### config.mk
export PLATFORM = ihp-sg13g2
export DESIGN_NAME = vt_gen
export DESIGN_NICKNAME = d
export VERILOG_FILES = /design/src/rtl/vt_gen.sv
export SDC_FILE = /design/constraint.sdc
export NUM_CORES = 1
export LEC_CHECK = 0
export ABC_AREA = 1
export BUFFER_PORTS_ARGS = -buffer_cell sg13g2_buf_2
export CAP_MARGIN = 30
export CORE_ASPECT_RATIO = 0.8
export CORE_UTILIZATION = 45
export CTS_BUF_LIST = sg13g2_buf_2
export DETAILED_ROUTE_END_ITERATION = 8
export HOLD_SLACK_MARGIN = 0.02
export PLACE_DENSITY = 0.69
export SKIP_LAST_GASP = 1
export SYNTH_ARGS = -nofsm -noshare
export SYNTH_HDL_FRONTEND = slang
export SYNTH_SLANG_ARGS = --single-unit
export TNS_END_PERCENT = 5
### constraint.sdc
create_clock -name pix_clk -period 3.88 [get_ports pix_clk]
set_input_delay 0.582 -clock pix_clk [delete_from_list [all_inputs] [get_ports pix_clk]]
set_output_delay 0.582 -clock pix_clk [all_outputs]
set_load 0.03 [all_outputs]
### src/rtl/vt_gen.sv
// Video timing generator: built-in 720p60 / 1080p60 / 480p60 tables plus one
// parameterised custom mode, with registered outputs one cycle behind the counters.
module vt_gen #(
  parameter int   CW         = 12,
  parameter int   C_H_ACTIVE = 1280,
  parameter int   C_H_FRONT  = 110,
  parameter int   C_H_SYNC   = 40,
  parameter int   C_H_BACK   = 220,
  parameter int   C_V_ACTIVE = 720,
  parameter int   C_V_FRONT  = 5,
  parameter int   C_V_SYNC   = 5,
  parameter int   C_V_BACK   = 20,
  parameter logic C_HS_POL   = 1'b0,
  parameter logic C_VS_POL   = 1'b0
) (
  input  logic          pix_clk,
  input  logic          rstn,
  input  logic          en,
  input  logic [1:0]    mode,
  output logic [CW-1:0] x,
  output logic [CW-1:0] y,
  output logic          de,
  output logic          hsync,
  output logic          vsync,
  output logic          frame_start,
  output logic          line_start,
  output logic [1:0]    mode_active
);

  logic [CW-1:0] h_cnt, v_cnt;
  logic [CW-1:0] h_act, h_fp, h_sw, h_bp;
  logic [CW-1:0] v_act, v_fp, v_sw, v_bp;
  logic [CW-1:0] h_ss, h_se, h_last, v_ss, v_se, v_last;
  logic          h_in, v_in, h_sync_on, v_sync_on, h_wrap, v_wrap;
  logic [1:0]    run_pol, idle_pol;

  // {hsync, vsync} active level for a mode
  function automatic logic [1:0] sync_pol(input logic [1:0] m);
    case (m)
      2'd2:    sync_pol = 2'b00;
      2'd3:    sync_pol = {C_HS_POL, C_VS_POL};
      default: sync_pol = 2'b11;
    endcase
  endfunction

  always_comb begin
    h_act = '0; h_fp = '0; h_sw = '0; h_bp = '0;
    v_act = '0; v_fp = '0; v_sw = '0; v_bp = '0;
    case (mode_active)
      2'd0: begin
        h_act = CW'(1280); h_fp = CW'(110); h_sw = CW'(40); h_bp = CW'(220);
        v_act = CW'(720);  v_fp = CW'(5);   v_sw = CW'(5);  v_bp = CW'(20);
      end
      2'd1: begin
        h_act = CW'(1920); h_fp = CW'(88); h_sw = CW'(44); h_bp = CW'(148);
        v_act = CW'(1080); v_fp = CW'(4);  v_sw = CW'(5);  v_bp = CW'(36);
      end
      2'd2: begin
        h_act = CW'(640); h_fp = CW'(16); h_sw = CW'(96); h_bp = CW'(48);
        v_act = CW'(480); v_fp = CW'(10); v_sw = CW'(2);  v_bp = CW'(33);
      end
      default: begin
        h_act = CW'(C_H_ACTIVE); h_fp = CW'(C_H_FRONT);
        h_sw  = CW'(C_H_SYNC);   h_bp = CW'(C_H_BACK);
        v_act = CW'(C_V_ACTIVE); v_fp = CW'(C_V_FRONT);
        v_sw  = CW'(C_V_SYNC);   v_bp = CW'(C_V_BACK);
      end
    endcase
  end

  assign h_ss   = h_act + h_fp;
  assign h_se   = h_ss + h_sw;
  assign h_last = h_se + h_bp - CW'(1);
  assign v_ss   = v_act + v_fp;
  assign v_se   = v_ss + v_sw;
  assign v_last = v_se + v_bp - CW'(1);

  assign h_in      = h_cnt < h_act;
  assign v_in      = v_cnt < v_act;
  assign h_sync_on = (h_cnt >= h_ss) && (h_cnt < h_se);
  assign v_sync_on = (v_cnt >= v_ss) && (v_cnt < v_se);
  assign h_wrap    = h_cnt == h_last;
  assign v_wrap    = v_cnt == v_last;
  assign run_pol   = sync_pol(mode_active);
  assign idle_pol  = sync_pol(mode);

  // Counters; the mode only switches on the last pixel so a frame never mixes timings
  always_ff @(posedge pix_clk or negedge rstn) begin
    if (!rstn) begin
      h_cnt       <= '0;
      v_cnt       <= '0;
      mode_active <= 2'd0;
    end else if (!en) begin
      h_cnt       <= '0;
      v_cnt       <= '0;
      mode_active <= mode;
    end else if (h_wrap) begin
      h_cnt <= '0;
      if (v_wrap) begin
        v_cnt       <= '0;
        mode_active <= mode;
      end else begin
        v_cnt <= v_cnt + CW'(1);
      end
    end else begin
      h_cnt <= h_cnt + CW'(1);
    end
  end

  // Output stage; while idle the syncs follow the mode being loaded into mode_active
  always_ff @(posedge pix_clk or negedge rstn) begin
    if (!rstn) begin
      x           <= '0;
      y           <= '0;
      de          <= 1'b0;
      hsync       <= 1'b0;
      vsync       <= 1'b0;
      frame_start <= 1'b0;
      line_start  <= 1'b0;
    end else if (!en) begin
      x           <= '0;
      y           <= '0;
      de          <= 1'b0;
      hsync       <= ~idle_pol[1];
      vsync       <= ~idle_pol[0];
      frame_start <= 1'b0;
      line_start  <= 1'b0;
    end else begin
      x           <= h_in ? h_cnt : '0;
      y           <= v_in ? v_cnt : '0;
      de          <= h_in && v_in;
      hsync       <= h_sync_on ? run_pol[1] : ~run_pol[1];
      vsync       <= v_sync_on ? run_pol[0] : ~run_pol[0];
      frame_start <= (h_cnt == '0) && (v_cnt == '0);
      line_start  <= (h_cnt == '0) && v_in;
    end
  end

endmodule

==> key figures, run 1 <==
Cells and area
  • Most frequent cells in the layout: 57 x nand2_1, 53 x dfrbpq_1, 52 x nor2_1
  • Finished Layout Cells: just over 400
  • Cell area after layout: approximately 0.0055 mm²
  • NumNets Final: just over 400
  • Diodes inserted: 0
  • Post-layout util: 51.6%
  • Commonest non-fill, non-tap cell in the layout: nand2_1
  • Share of cells above drive strength 1: about 14%
  • Synth-to-Final Area Change: 8.91%

Placed design
  • Inst Count DP: slightly below 400
  • Post-Place Cell Area: ~0.0054 mm²
  • Routability cong.: between 0.5 and 0.6
  • Count of buffers from port buffering: 33
  • Placed wire-length estimate: between 7000 and 8000 µm

STA
  • Clk_skew: roughly 0.030 ns
  • Hold Vio Cnt, Final: 0
  • Slew Limit Fails: 0
  • Final Cycle Share: roughly half
  • Worst hold slack: 0.334 ns
  • RSZ-0062 raised after global routing: false
  • Max-fanout violation count: 0
  • Setup tns final: 0 ns
  • Min Tclk post-route: roughly 2 ns
  • Final setup fails: 0
  • Slew of the pin with the lowest slew margin: about 0.24 ns
  • Fmax: slightly above 500 MHz
  • Slew Limit Headroom: 90.3%

Critical path
  • WP buf/inv: 5
  • Crit end category: register
  • Reg2reg path depth: 12
  • Worst Setup Path Type: reg2reg
  • Max FO, Critical Path: 8
  • Worst path depth: 12
  • Worst Path Arrival: about 2.1 ns
  • Required @ worst endpoint: 4.01 ns
  • Max stage delay cell, worst path: dfrbpq_1
  • Sequence of cells on the critical path: inv_2 > nand2_2 > buf_1 > nand2_2 > buf_1 > xnor2_1 > nor4_1 > nand3_1 > nand4_1 > buf_1 > buf_1 > nor3_1
  • Slowest stage delay, CP: ~0.28 ns
  • CP delay by family, top: buffers and inverters
  • CP startpoint kind: register
  • Most used cell, CP: buf_1

Route
  • Initial DRC Count: 147
  • Total number of vias: about 2500
  • Drt drc: 0
  • Initial DRT Pass Iterations: 4
  • Antenna Nets Post-Route: 0
  • Routed len/inst: 23.7 µm
  • Final WL: 9630 µm
  • Average via count per standard cell: 6.24

CTS
  • H-tree Lvls: 3
  • CTS Sinks: 53
  • Post-CTS sizing: 0
  • Clock transition at the registers of the reported paths: about 0.10 ns
  • Clock buffer count from CTS: 9
  • Clk buf depth: 2
  • Post-CTS Setup Bufs: 0
  • Hold-fix buffers at CTS: 0
  • Skew-Pair Late Insertion Delay: 0.29 ns
  • Root buffer cell: buf_2
  • CTS tree: built

Synth
  • Seq/Total Area, Yosys: about 51%
  • XOR/XNOR Fraction of Synth Area: roughly 1.7%
  • Syn Area/Cell: 14.5 µm²
  • Simple-gate area share of the yosys netlist: 31.8%
  • Compound-Gate Fraction of Synth Area: a little under a tenth
  • Mapped cell area: between 0.005 and 0.006 mm²
  • Cells after synthesis: 350
  • Largest family of logic cells by synthesized area: simple AND/OR/NAND/NOR gates
  • Yosys warnings: 1
  • Yosys reg bits: 53
  • Post-synthesis mux area share: 0%
  • Synth cell types: 28

Die
  • Starting Density: approximately 47%
  • Io pins: 36
  • Die extent in x: ~150 µm
  • Row count: 24
  • Die footprint: between 0.015 and 0.02 mm²
  • Core area: 0.0107 mm²
  • Tap Count: 0
  • Die H: ~130 µm

Outcome
  • Status: finished, final reports clean

Power
  • Sw Pwr: approximately 0.23 mW
  • Sequential share of power: 71.8%
  • Switching part of the total: about a fifth
  • Static leakage: 341 nW
  • Peak VDD IR: about 0.0024 V
  • Combinational power share: ~13%
  • Clock share of power: around 16%
  • Int Power: between 0.8 and 0.9 mW
  • Pwr Density: ~190 mW/mm²

Run
  • Max Cap Viol: 0

Global route
  • GRT Total Usage: a little under 7%
  • Initial antenna violation count: 0
  • Grt ovf: 0
  • Vias in the first global route: 2590
  • First-pass GRT wire length: 15600 µm
  • Largest net degree at the start of global routing: 9

Min path
  • Tightest Hold Check Type: reg2reg
  • Worst hold path depth: 2
-- registers in the layout, summed over array words and instances (netlist names) --
name,flops
h_cnt,12
x,11
y,11
v_cnt,12
hsync,1
vsync,1
line_start,1
de,1
mode_active,2
frame_start,1
-- final timing paths --
kind / start / end / slack [ns]
max reg2reg: mode_active[1]$_DFFE_PN0P_ / y[5]$_DFF_PN0_ / 1.94
max in group asynchronous: rstn / x[1]$_DFF_PN0_ / 2.42
min in group asynchronous: rstn / mode_active[1]$_DFFE_PN0P_ / 0.48
min reg2reg: v_cnt[5]$_DFFE_PN0P_ / v_cnt[5]$_DFFE_PN0P_ / 0.33
min: v_cnt[5]$_DFFE_PN0P_ / v_cnt[5]$_DFFE_PN0P_ / 0.33
max: mode_active[1]$_DFFE_PN0P_ / y[5]$_DFF_PN0_ / 1.94
-- cell usage after synthesis --
cell type | n | area, µm²
a21oi_1 | 22 | 200
a221oi_1 | 2 | 29.0
a22oi_1 | 2 | 21.7
and2_1 | 1 | 9.07
and3_1 | 1 | 12.7
buf_1 | 6 | 43.5
buf_2 | 1 | 9.07
buf_4 | 1 | 14.5
buf_8 | 1 | 23.6
dfrbpq_1 | 53 | 2600
inv_1 | 34 | 185
inv_2 | 3 | 21.8
inv_4 | 1 | 10.9
nand2_1 | 57 | 414
nand2_2 | 4 | 43.5
nand2b_1 | 5 | 45.4
nand3_1 | 18 | 163
nand3b_1 | 1 | 12.7
nand4_1 | 6 | 65.3
nor2_1 | 52 | 377
nor2_2 | 3 | 32.7
nor2b_1 | 3 | 27.2
nor3_1 | 37 | 336
nor3_2 | 2 | 32.7
nor4_1 | 4 | 43.5
o21ai_1 | 23 | 209
tielo | 1 | 7.26
xnor2_1 | 6 | 87.1
-- layer usage --
| metal | share of wire, % | wire [µm] | track usage [%] | vias to the layer above |
|---|---|---|---|---|
| Metal5 | 0.35 | 34 | 0 | - |
| Metal3 | 53 | 5100 | 13.2 | 65 |
| Metal4 | 2.7 | 262 | 0 | 4 |
| Metal1 | - | - | - | 1308 |
| Metal2 | 44 | 4230 | 13.9 | 1156 |
-- power by group through the flow --
stage          combinational, mW  sequential (mW)  clock [mW]
2_1_floorplan             0.0794            0.799           0
3_3_place_gp               0.135            0.789           0
3_5_place_dp               0.136            0.790           0
4_1_cts                    0.137            0.772       0.169
5_1_grt                    0.151            0.772       0.192
6_report                   0.137            0.772       0.167
-- tightest hold or removal path, cell delays in order (launching register included) --
cell      delay (ns)
dfrbpq_1        0.22
a21oi_1         0.05
nor3_1          0.04
-- cell type report --
class / count / area, µm²
clock inverter: 3 / 16.3
tie: 2 / 14.5
clock buffer: 9 / 81.6
inverter: 38 / 218
timing repair buffer: 52 / 437
multi-input combinational: 249 / 2160
sequential: 53 / 2600
fill: 635 / 5190
-- per-stage QoR --
step                total power [mW]  setup slack, ns
floorplan                      0.879             2.38
global placement               0.924             2.08
detailed placement             0.925             2.01
CTS                             1.08             1.96
global route                    1.12             1.74
finish                          1.08             1.94
-- cell families (layout without fill, tap and decap cells) --
group	count (synthesis)	count (layout)
AO/OA/AOI/OAI	49	49
XOR/XNOR	6	6
buffers and inverters	47	102
flip-flops	53	53
other	1	2
AND/OR/NAND/NOR	194	194
(Power assumes the default switching activity.)
==> inputs of run 2 (changes only) <==
--- a/config.mk
+++ b/config.mk
@@ -13,7 +13,7 @@
 export CTS_BUF_LIST = sg13g2_buf_2
 export DETAILED_ROUTE_END_ITERATION = 8
 export HOLD_SLACK_MARGIN = 0.02
-export PLACE_DENSITY = 0.69
+export PLACE_DENSITY = 0.71
 export SKIP_LAST_GASP = 1
 export SYNTH_ARGS = -nofsm -noshare
 export SYNTH_HDL_FRONTEND = slang
==> constraint.sdc (replaced) <==
create_clock -name pix_clk -period 1.6 [get_ports pix_clk]
set_input_delay 0.24 -clock pix_clk [delete_from_list [all_inputs] [get_ports pix_clk]]
set_output_delay 0.24 -clock pix_clk [all_outputs]
set_load 0.03 [all_outputs]
==> run 2 against run 1 <==
Net effect:
- highest routed layer unchanged
- clock skew decreased by 0.0068 ns
- cell count increased by 4.7%
- clock power increased by 140%
- critical path depth unchanged
- sequential cell count unchanged
==> key figures, run 2 (synthesis gave the netlist of run 1 again) <==
Die
  • Tap Count: 0
  • Row count: 24
  • Die extent in x: between 150 and 200 µm
  • Die footprint: 0.0200 mm²
  • Starting Density: between 40% and 50%
  • Core area: 0.0107 mm²
  • Io pins: 36
  • Die H: about 130 µm

Critical path
  • Max stage delay cell, worst path: dfrbpq_2
  • CP startpoint kind: register
  • Max FO, Critical Path: 6
  • Sequence of cells on the critical path: inv_2 > nand2_2 > buf_2 > a22oi_1 > and2_1 > inv_1 > nor3_2 > nor2_2 > buf_1 > nor3_2 > xnor2_1 > nor2_1
  • Worst reg2reg path startpoint: mode_active[1]$_DFFE_PN0P_
  • Reg2reg end: v_cnt[10]$_DFFE_PN0P_
  • Most used cell, CP: nor3_2
  • Worst Setup Path Type: reg2reg
  • Required @ worst endpoint: roughly 1.8 ns
  • Reg2reg setup slack: 0.09 ns
  • Crit end category: register
  • Critical path capture point: v_cnt[10]$_DFFE_PN0P_
  • Reg2reg path depth: 12
  • Crit path from: mode_active[1]$_DFFE_PN0P_
  • Worst Path Arrival: about 1.7 ns
  • Slowest stage delay, CP: roughly 0.24 ns

Cells and area
  • Finished Layout Cells: between 400 and 500
  • Share of cells above drive strength 1: between 10% and 20%
  • Post-layout util: between 50% and 60%
  • Diodes inserted: 0
  • Cell area after layout: 0.00572 mm²
  • Biggest regs: h_cnt x12, v_cnt x12
  • Most frequent cells in the layout: 55 x nand2_1, 51 x nor2_1, 49 x dfrbpq_1
  • Commonest non-fill, non-tap cell in the layout: nand2_1
  • NumNets Final: between 400 and 500
  • Synth-to-Final Area Change: 12.7%

CTS
  • Skew-Pair Late Insertion Delay: 0.28 ns
  • Hold-fix buffers at CTS: 0
  • Clk buf depth: 2
  • Clock transition at the registers of the reported paths: 0.08 ns
  • CTS Sinks: 53
  • CTS tree: built
  • H-tree Lvls: 3
  • Root buffer cell: buf_2
  • Clock buffer count from CTS: 9

Power
  • Power consumption: approximately 2.6 mW
  • Peak VDD IR: between 0.004 and 0.005 V
  • Sw Pwr: between 0.5 and 0.6 mW
  • Int Power: 2.08 mW
  • Static leakage: 329 nW
  • Switching part of the total: 20.8%
  • Sequential share of power: 71.1%
  • Clock share of power: ~15%
  • Combinational power share: between 10% and 20%
  • Pwr Density: about 460 mW/mm²

Placed design
  • Post-Place Cell Area: between 0.005 and 0.006 mm²
  • Count of buffers from port buffering: 33
  • Placed wire-length estimate: about 7800 µm
  • Routability cong.: slightly below 0.5
  • Inst Count DP: 408

Global route
  • Grt ovf: 0
  • Initial antenna violation count: 0
  • Vias in the first global route: roughly 2600
  • Largest net degree at the start of global routing: 9
  • GRT Total Usage: approximately 6.8%
  • First-pass GRT wire length: ~16000 µm

Min path
  • Tightest Hold Check Type: in2reg

STA
  • Hold Vio Cnt, Final: 0
  • Final Cycle Share: a little over nine tenths
  • Slew Limit Fails: 0
  • RSZ-0062 raised after global routing: true
  • Slew Limit Headroom: between 90% and 100%
  • Clk_skew: 0.0231 ns
  • Fmax: 663 MHz
  • Max-fanout violation count: 0
  • Min Tclk post-route: between 1.5 and 2 ns
  • Final setup fails: 0
  • Slew of the pin with the lowest slew margin: 0.225 ns

Route
  • Average via count per standard cell: 6.04
  • Final WL: between 9000 and 10000 µm
  • Initial DRT Pass Iterations: 4
  • Drt drc: 0
  • Initial DRC Count: between 150 and 200
  • Antenna Nets Post-Route: 0
  • Routed len/inst: 23.4 µm
  • Total number of vias: 2565

Outcome
  • Status: finished, final reports clean

Run
  • Max Cap Viol: 0
## run 2: how the worst min path moves through the flow
stage,startpoint,endpoint,slack [ns],cells past startpoint
6_report,mode[0],mode_active[0]$_DFFE_PN0P_,0.12,3
5_1_grt,mode[0],mode_active[0]$_DFFE_PN0P_,0.08,3
4_1_cts,mode[0],mode_active[0]$_DFFE_PN0P_,0.10,3
3_5_place_dp,h_cnt[0]$_DFF_PN0_,x[0]$_DFF_PN0_,0.32,1
3_3_place_gp,v_cnt[11]$_DFFE_PN0P_,v_cnt[11]$_DFFE_PN0P_,0.31,2
2_1_floorplan,h_cnt[0]$_DFF_PN0_,h_cnt[0]$_DFF_PN0_,0.28,1
## run 2: final cells by class
cell class | count | area, µm²
flip-flops and latches | 53 | 2600
repair buffers | 71 | 590
multi-input cells | 249 | 2190
inverters | 38 | 221
clock buffers | 9 | 81.6
tie cells | 2 | 14.5
fillers | 643 | 5000
clock inverters | 3 | 16.3
## run 2: repair_timing
item / in CTS / in global routing
setup buffers: 2 / 3
pin swaps: 1 / 1
endpoints found under the setup margin: 9 / 46
resized for setup: 0 / 11
## run 2: worst max-delay path, delay by kind of cell (launching register included)
| family | cells | cell delay [ns] |
|---|---|---|
| AOI/OAI and AO/OA | 1 | 0.12 |
| xor gates and xnor gates | 1 | 0.12 |
| buffers and inverters | 4 | 0.32 |
| DFF | 1 | 0.24 |
| and+or+nand+nor | 6 | 0.59 |
## run 2: power groups by stage
stage               logic, mW  clock network, mW  registers [mW]
finish                  0.360              0.399            1.87
detailed placement      0.344                  0            1.91
global placement        0.342                  0            1.91
global route            0.394              0.455            1.87
floorplan               0.193                  0            1.94
CTS                     0.347              0.412            1.86
## run 2: through the flow
step | setup WS (ns) | hold slack (ns) | setup TNS, ns
after floorplan | 0.101 | 0.281 | 0
after global placement | 0.0602 | 0.309 | 0
after CTS | 0.0154 | 0.102 | 0
after global routing | -0.0302 | 0.0763 | -0.149
after detailed placement | -0.00262 | 0.317 | -0.00262
final | 0.0918 | 0.120 | 0
## run 2: layer usage
metal | global-route usage [%] | vias to the layer above | wire (µm)
Metal1 | - | 1346 | -
Metal2 | 15.2 | 1135 | 4660
Metal3 | 12.3 | 82 | 4970
Metal4 | 0 | 2 | 315
Metal5 | 0 | - | 5
==> inputs of run 3 (changes only) <==
--- a/config.mk
+++ b/config.mk
@@ -5,10 +5,9 @@
 export SDC_FILE = /design/constraint.sdc
 export NUM_CORES = 1
 export LEC_CHECK = 0
-export ABC_AREA = 1
+export ABC_AREA = 0
 export BUFFER_PORTS_ARGS = -buffer_cell sg13g2_buf_2
 export CAP_MARGIN = 30
-export CORE_ASPECT_RATIO = 0.8
 export CORE_UTILIZATION = 45
 export CTS_BUF_LIST = sg13g2_buf_2
 export DETAILED_ROUTE_END_ITERATION = 8
==> run 3 against run 2 <==
Net effect:
- count of clock-buffer cells in the layout unchanged
- critical path depth down 3
- fmax increased by 2.1%
- non-clock buffer count is 25 higher
- largest power group unchanged
==> key figures, run 3 <==
Outcome
  • Status: finished, final reports clean

Cells and area
  • Most frequent cells in the layout: 53 x buf_1, 52 x buf_2, 51 x dfrbpq_1
  • Cell area after layout: a little over 0.006 mm²
  • Biggest regs: h_cnt x12, v_cnt x12
  • Share of cells above drive strength 1: around 15%
  • NumNets Final: 445
  • Commonest non-fill, non-tap cell in the layout: buf_1
  • Synth-to-Final Area Change: 11.5%
  • Diodes inserted: 0

Route
  • Drt drc: 0
  • Metal2 Wirelength: 5020 µm
  • Total number of vias: ~2800
  • Initial DRC Count: about 280
  • Initial DRT Pass Iterations: 5
  • Wire length on Metal4: approximately 660 µm
  • Routed wl Metal3: between 5000 and 6000 µm
  • Average via count per standard cell: ~6.4
  • Antenna Nets Post-Route: 0
  • Routed len/inst: between 20 and 25 µm
  • Final WL: 10700 µm

Critical path
  • Worst Setup Path Type: reg2reg
  • Reg2reg setup slack: approximately 0.12 ns
  • Max FO, Critical Path: 8
  • Max stage delay cell, worst path: dfrbpq_2
  • CP delay by family, top: compound AO/OA/AOI/OAI gates
  • Sequence of cells on the critical path: buf_2 > nor2b_2 > buf_1 > a221oi_1 > inv_1 > a221oi_1 > nor4_2 > buf_2 > and2_1
  • Required @ worst endpoint: 1.76 ns
  • Worst Path Arrival: 1.64 ns
  • WP buf/inv: 4
  • CP startpoint kind: register
  • Worst path depth: 9
  • Worst reg2reg path startpoint: mode_active[1]$_DFFE_PN0P_
  • Crit end category: register
  • Crit path from: mode_active[1]$_DFFE_PN0P_
  • Slowest stage delay, CP: approximately 0.24 ns
  • Critical path capture point: y[7]$_DFF_PN0_
  • Reg2reg end: y[7]$_DFF_PN0_
  • Reg2reg path depth: 9

Min path
  • Tightest Hold Check Type: in2reg
  • Hold Crit Start: mode[0]

Synth
  • Leading cell types by count after synthesis: 53 x dfrbpq_1, 46 x nor2_1, 36 x o21ai_1
  • Yosys top cell area share: a little under half
  • Yosys warnings: 1
  • Post-synth top area cell: dfrbpq_1
  • Cells after synthesis: 361
  • Top cells by area, synth: dfrbpq_1 47%, nor2_1 6.1%, o21ai_1 5.9%
  • Most common flop cell mapped by yosys: dfrbpq_1
  • Top-count cell post-synth: dfrbpq_1
  • Seq/Total Area, Yosys: roughly 47%
  • Yosys reg bits: between 50 and 60
  • Synth cell types: 36
  • Syn Area/Cell: about 15 µm²
  • Mapped cell area: 0.00551 mm²

Global route
  • Initial antenna violation count: 0
  • GRT Total Usage: about 7.1%
  • Grt ovf: 0
  • Vias in the first global route: 2839
  • Largest net degree at the start of global routing: 9
  • First-pass GRT wire length: between 15000 and 20000 µm

CTS
  • Clock transition at the registers of the reported paths: 0.10 ns
  • Skew-Pair Late Insertion Delay: about 0.28 ns
  • Root buffer cell: buf_2
  • CTS Sinks: 53
  • CTS tree: built
  • Clock buffer count from CTS: 9
  • H-tree Lvls: 3
  • Clk buf depth: 2

Die
  • Die footprint: about 0.021 mm²
  • Row count: 28
  • Die extent in x: about 150 µm
  • Starting Density: a little under half
  • Core area: roughly 0.012 mm²
  • Tap Count: 0
  • Die H: between 100 and 150 µm
  • Io pins: 36

Placed design
  • Routability cong.: 0.548
  • Count of buffers from port buffering: 33
  • Dpl ws: around 0.05 ns
  • Post-Place Cell Area: 0.00597 mm²
  • Placed wire-length estimate: 8390 µm

STA
  • Slew of the pin with the lowest slew margin: 0.251 ns
  • Final Cycle Share: about 92%
  • RSZ-0062 raised after global routing: true
  • Max-fanout violation count: 0
  • Hold Vio Cnt, Final: 0
  • Min Tclk post-route: 1.48 ns
  • Slew Limit Fails: 0
  • Clk_skew: 0.0262 ns
  • Slew Limit Headroom: about nine tenths
  • Final WS setup: between 0.1 and 0.15 ns
  • Final setup fails: 0
  • Fmax: about 680 MHz

Power
  • Pwr Density: around 430 mW/mm²
  • Static leakage: 362 nW
  • Peak VDD IR: 0.00730 V
  • Power consumption: 2.64 mW

Run
  • Max Cap Viol: 0
## run 3: changes by cell type in the layout (fill, tap and decap cells not counted), sizes merged, moves of 6 or more
cell    previous run  this run
a22oi              2        10
and2               1        23
buf               80       105
inv               41        24
nand2             61        19
nand2b             5        11
nand3             18        12
nand4              6        12
nor2              55        47
nor2b              3         9
nor3              39        12
o21ai             23        36
## run 3: what timing repair did
item                                    4_1_cts  5_1_grt
setup buffers                                 0        4
hold buffers                                  0        0
pin swaps                                     0        5
endpoints found under the setup margin        1       36
resized for setup                             1       10
## run 3: worst min path at each step
stage | endpoint | slack [ns] | cells past startpoint
floorplan | h_cnt[0]$_DFF_PN0_ | 0.30 | 1
detailed placement | y[10]$_DFF_PN0_ | 0.31 | 1
global placement | y[10]$_DFF_PN0_ | 0.30 | 1
CTS | mode_active[0]$_DFFE_PN0P_ | 0.12 | 2
global route | mode_active[0]$_DFFE_PN0P_ | 0.1 | 2
finish | mode_active[0]$_DFFE_PN0P_ | 0.14 | 2
## run 3: area by class of cell
| cell class | instances | area [µm²] |
|---|---|---|
| flip-flops and latches | 53 | 2600 |
| clock buffers | 9 | 81.6 |
| repair buffers | 96 | 775 |
| clock inverters | 3 | 16.3 |
| multi-input cells | 257 | 2540 |
| tie cells | 2 | 14.5 |
| inverters | 21 | 114 |
| fillers | 697 | 5490 |
## run 3: cells by family after synthesis
| kind of cell | count (synthesis) | synth area share, % |
|---|---|---|
| buffers and inverters | 50 | 7.15 |
| other | 1 | 0.132 |
| and+or+nand+nor | 167 | 27.5 |
| AOI/OAI and AO/OA | 70 | 12.5 |
| xor gates and xnor gates | 15 | 3.95 |
| DFF | 53 | 47.1 |
| muxes | 5 | 1.65 |
## run 3: layer usage
metal	up-vias	global-route usage, %	part of all wire (%)
Metal1	1434	-	-
Metal2	1269	17.2	47
Metal5	-	0	0
Metal3	120	11.6	47
Metal4	0	0.347	6.1
## run 3: worst register-to-register path, stage by stage, from the launching register on
cell and delay (ns):
dfrbpq_2 0.24, buf_2 0.14, nor2b_2 0.08, buf_1 0.08
a221oi_1 0.24, inv_1 0.07, a221oi_1 0.21, nor4_2 0.09
buf_2 0.12, and2_1 0.08
## run 3: power by group
group          total (mW)  switching, mW  internal (mW)
registers            1.88         0.0367           1.84
clock network       0.395          0.277          0.118
logic               0.366          0.225          0.141
total                2.64          0.539           2.10
## run 3: per-stage QoR
step / instances / TNS (ns) / hold WS (ns) / util, %
2_1_floorplan: 362 / 0 / 0.304 / -
3_3_place_gp: 425 / 0 / 0.302 / 51.4
3_5_place_dp: 425 / 0 / 0.311 / 51.4
4_1_cts: 437 / 0 / 0.122 / 52.2
5_1_grt: 441 / -0.0418 / 0.0978 / 52.8
6_report: 441 / 0 / 0.141 / 52.8
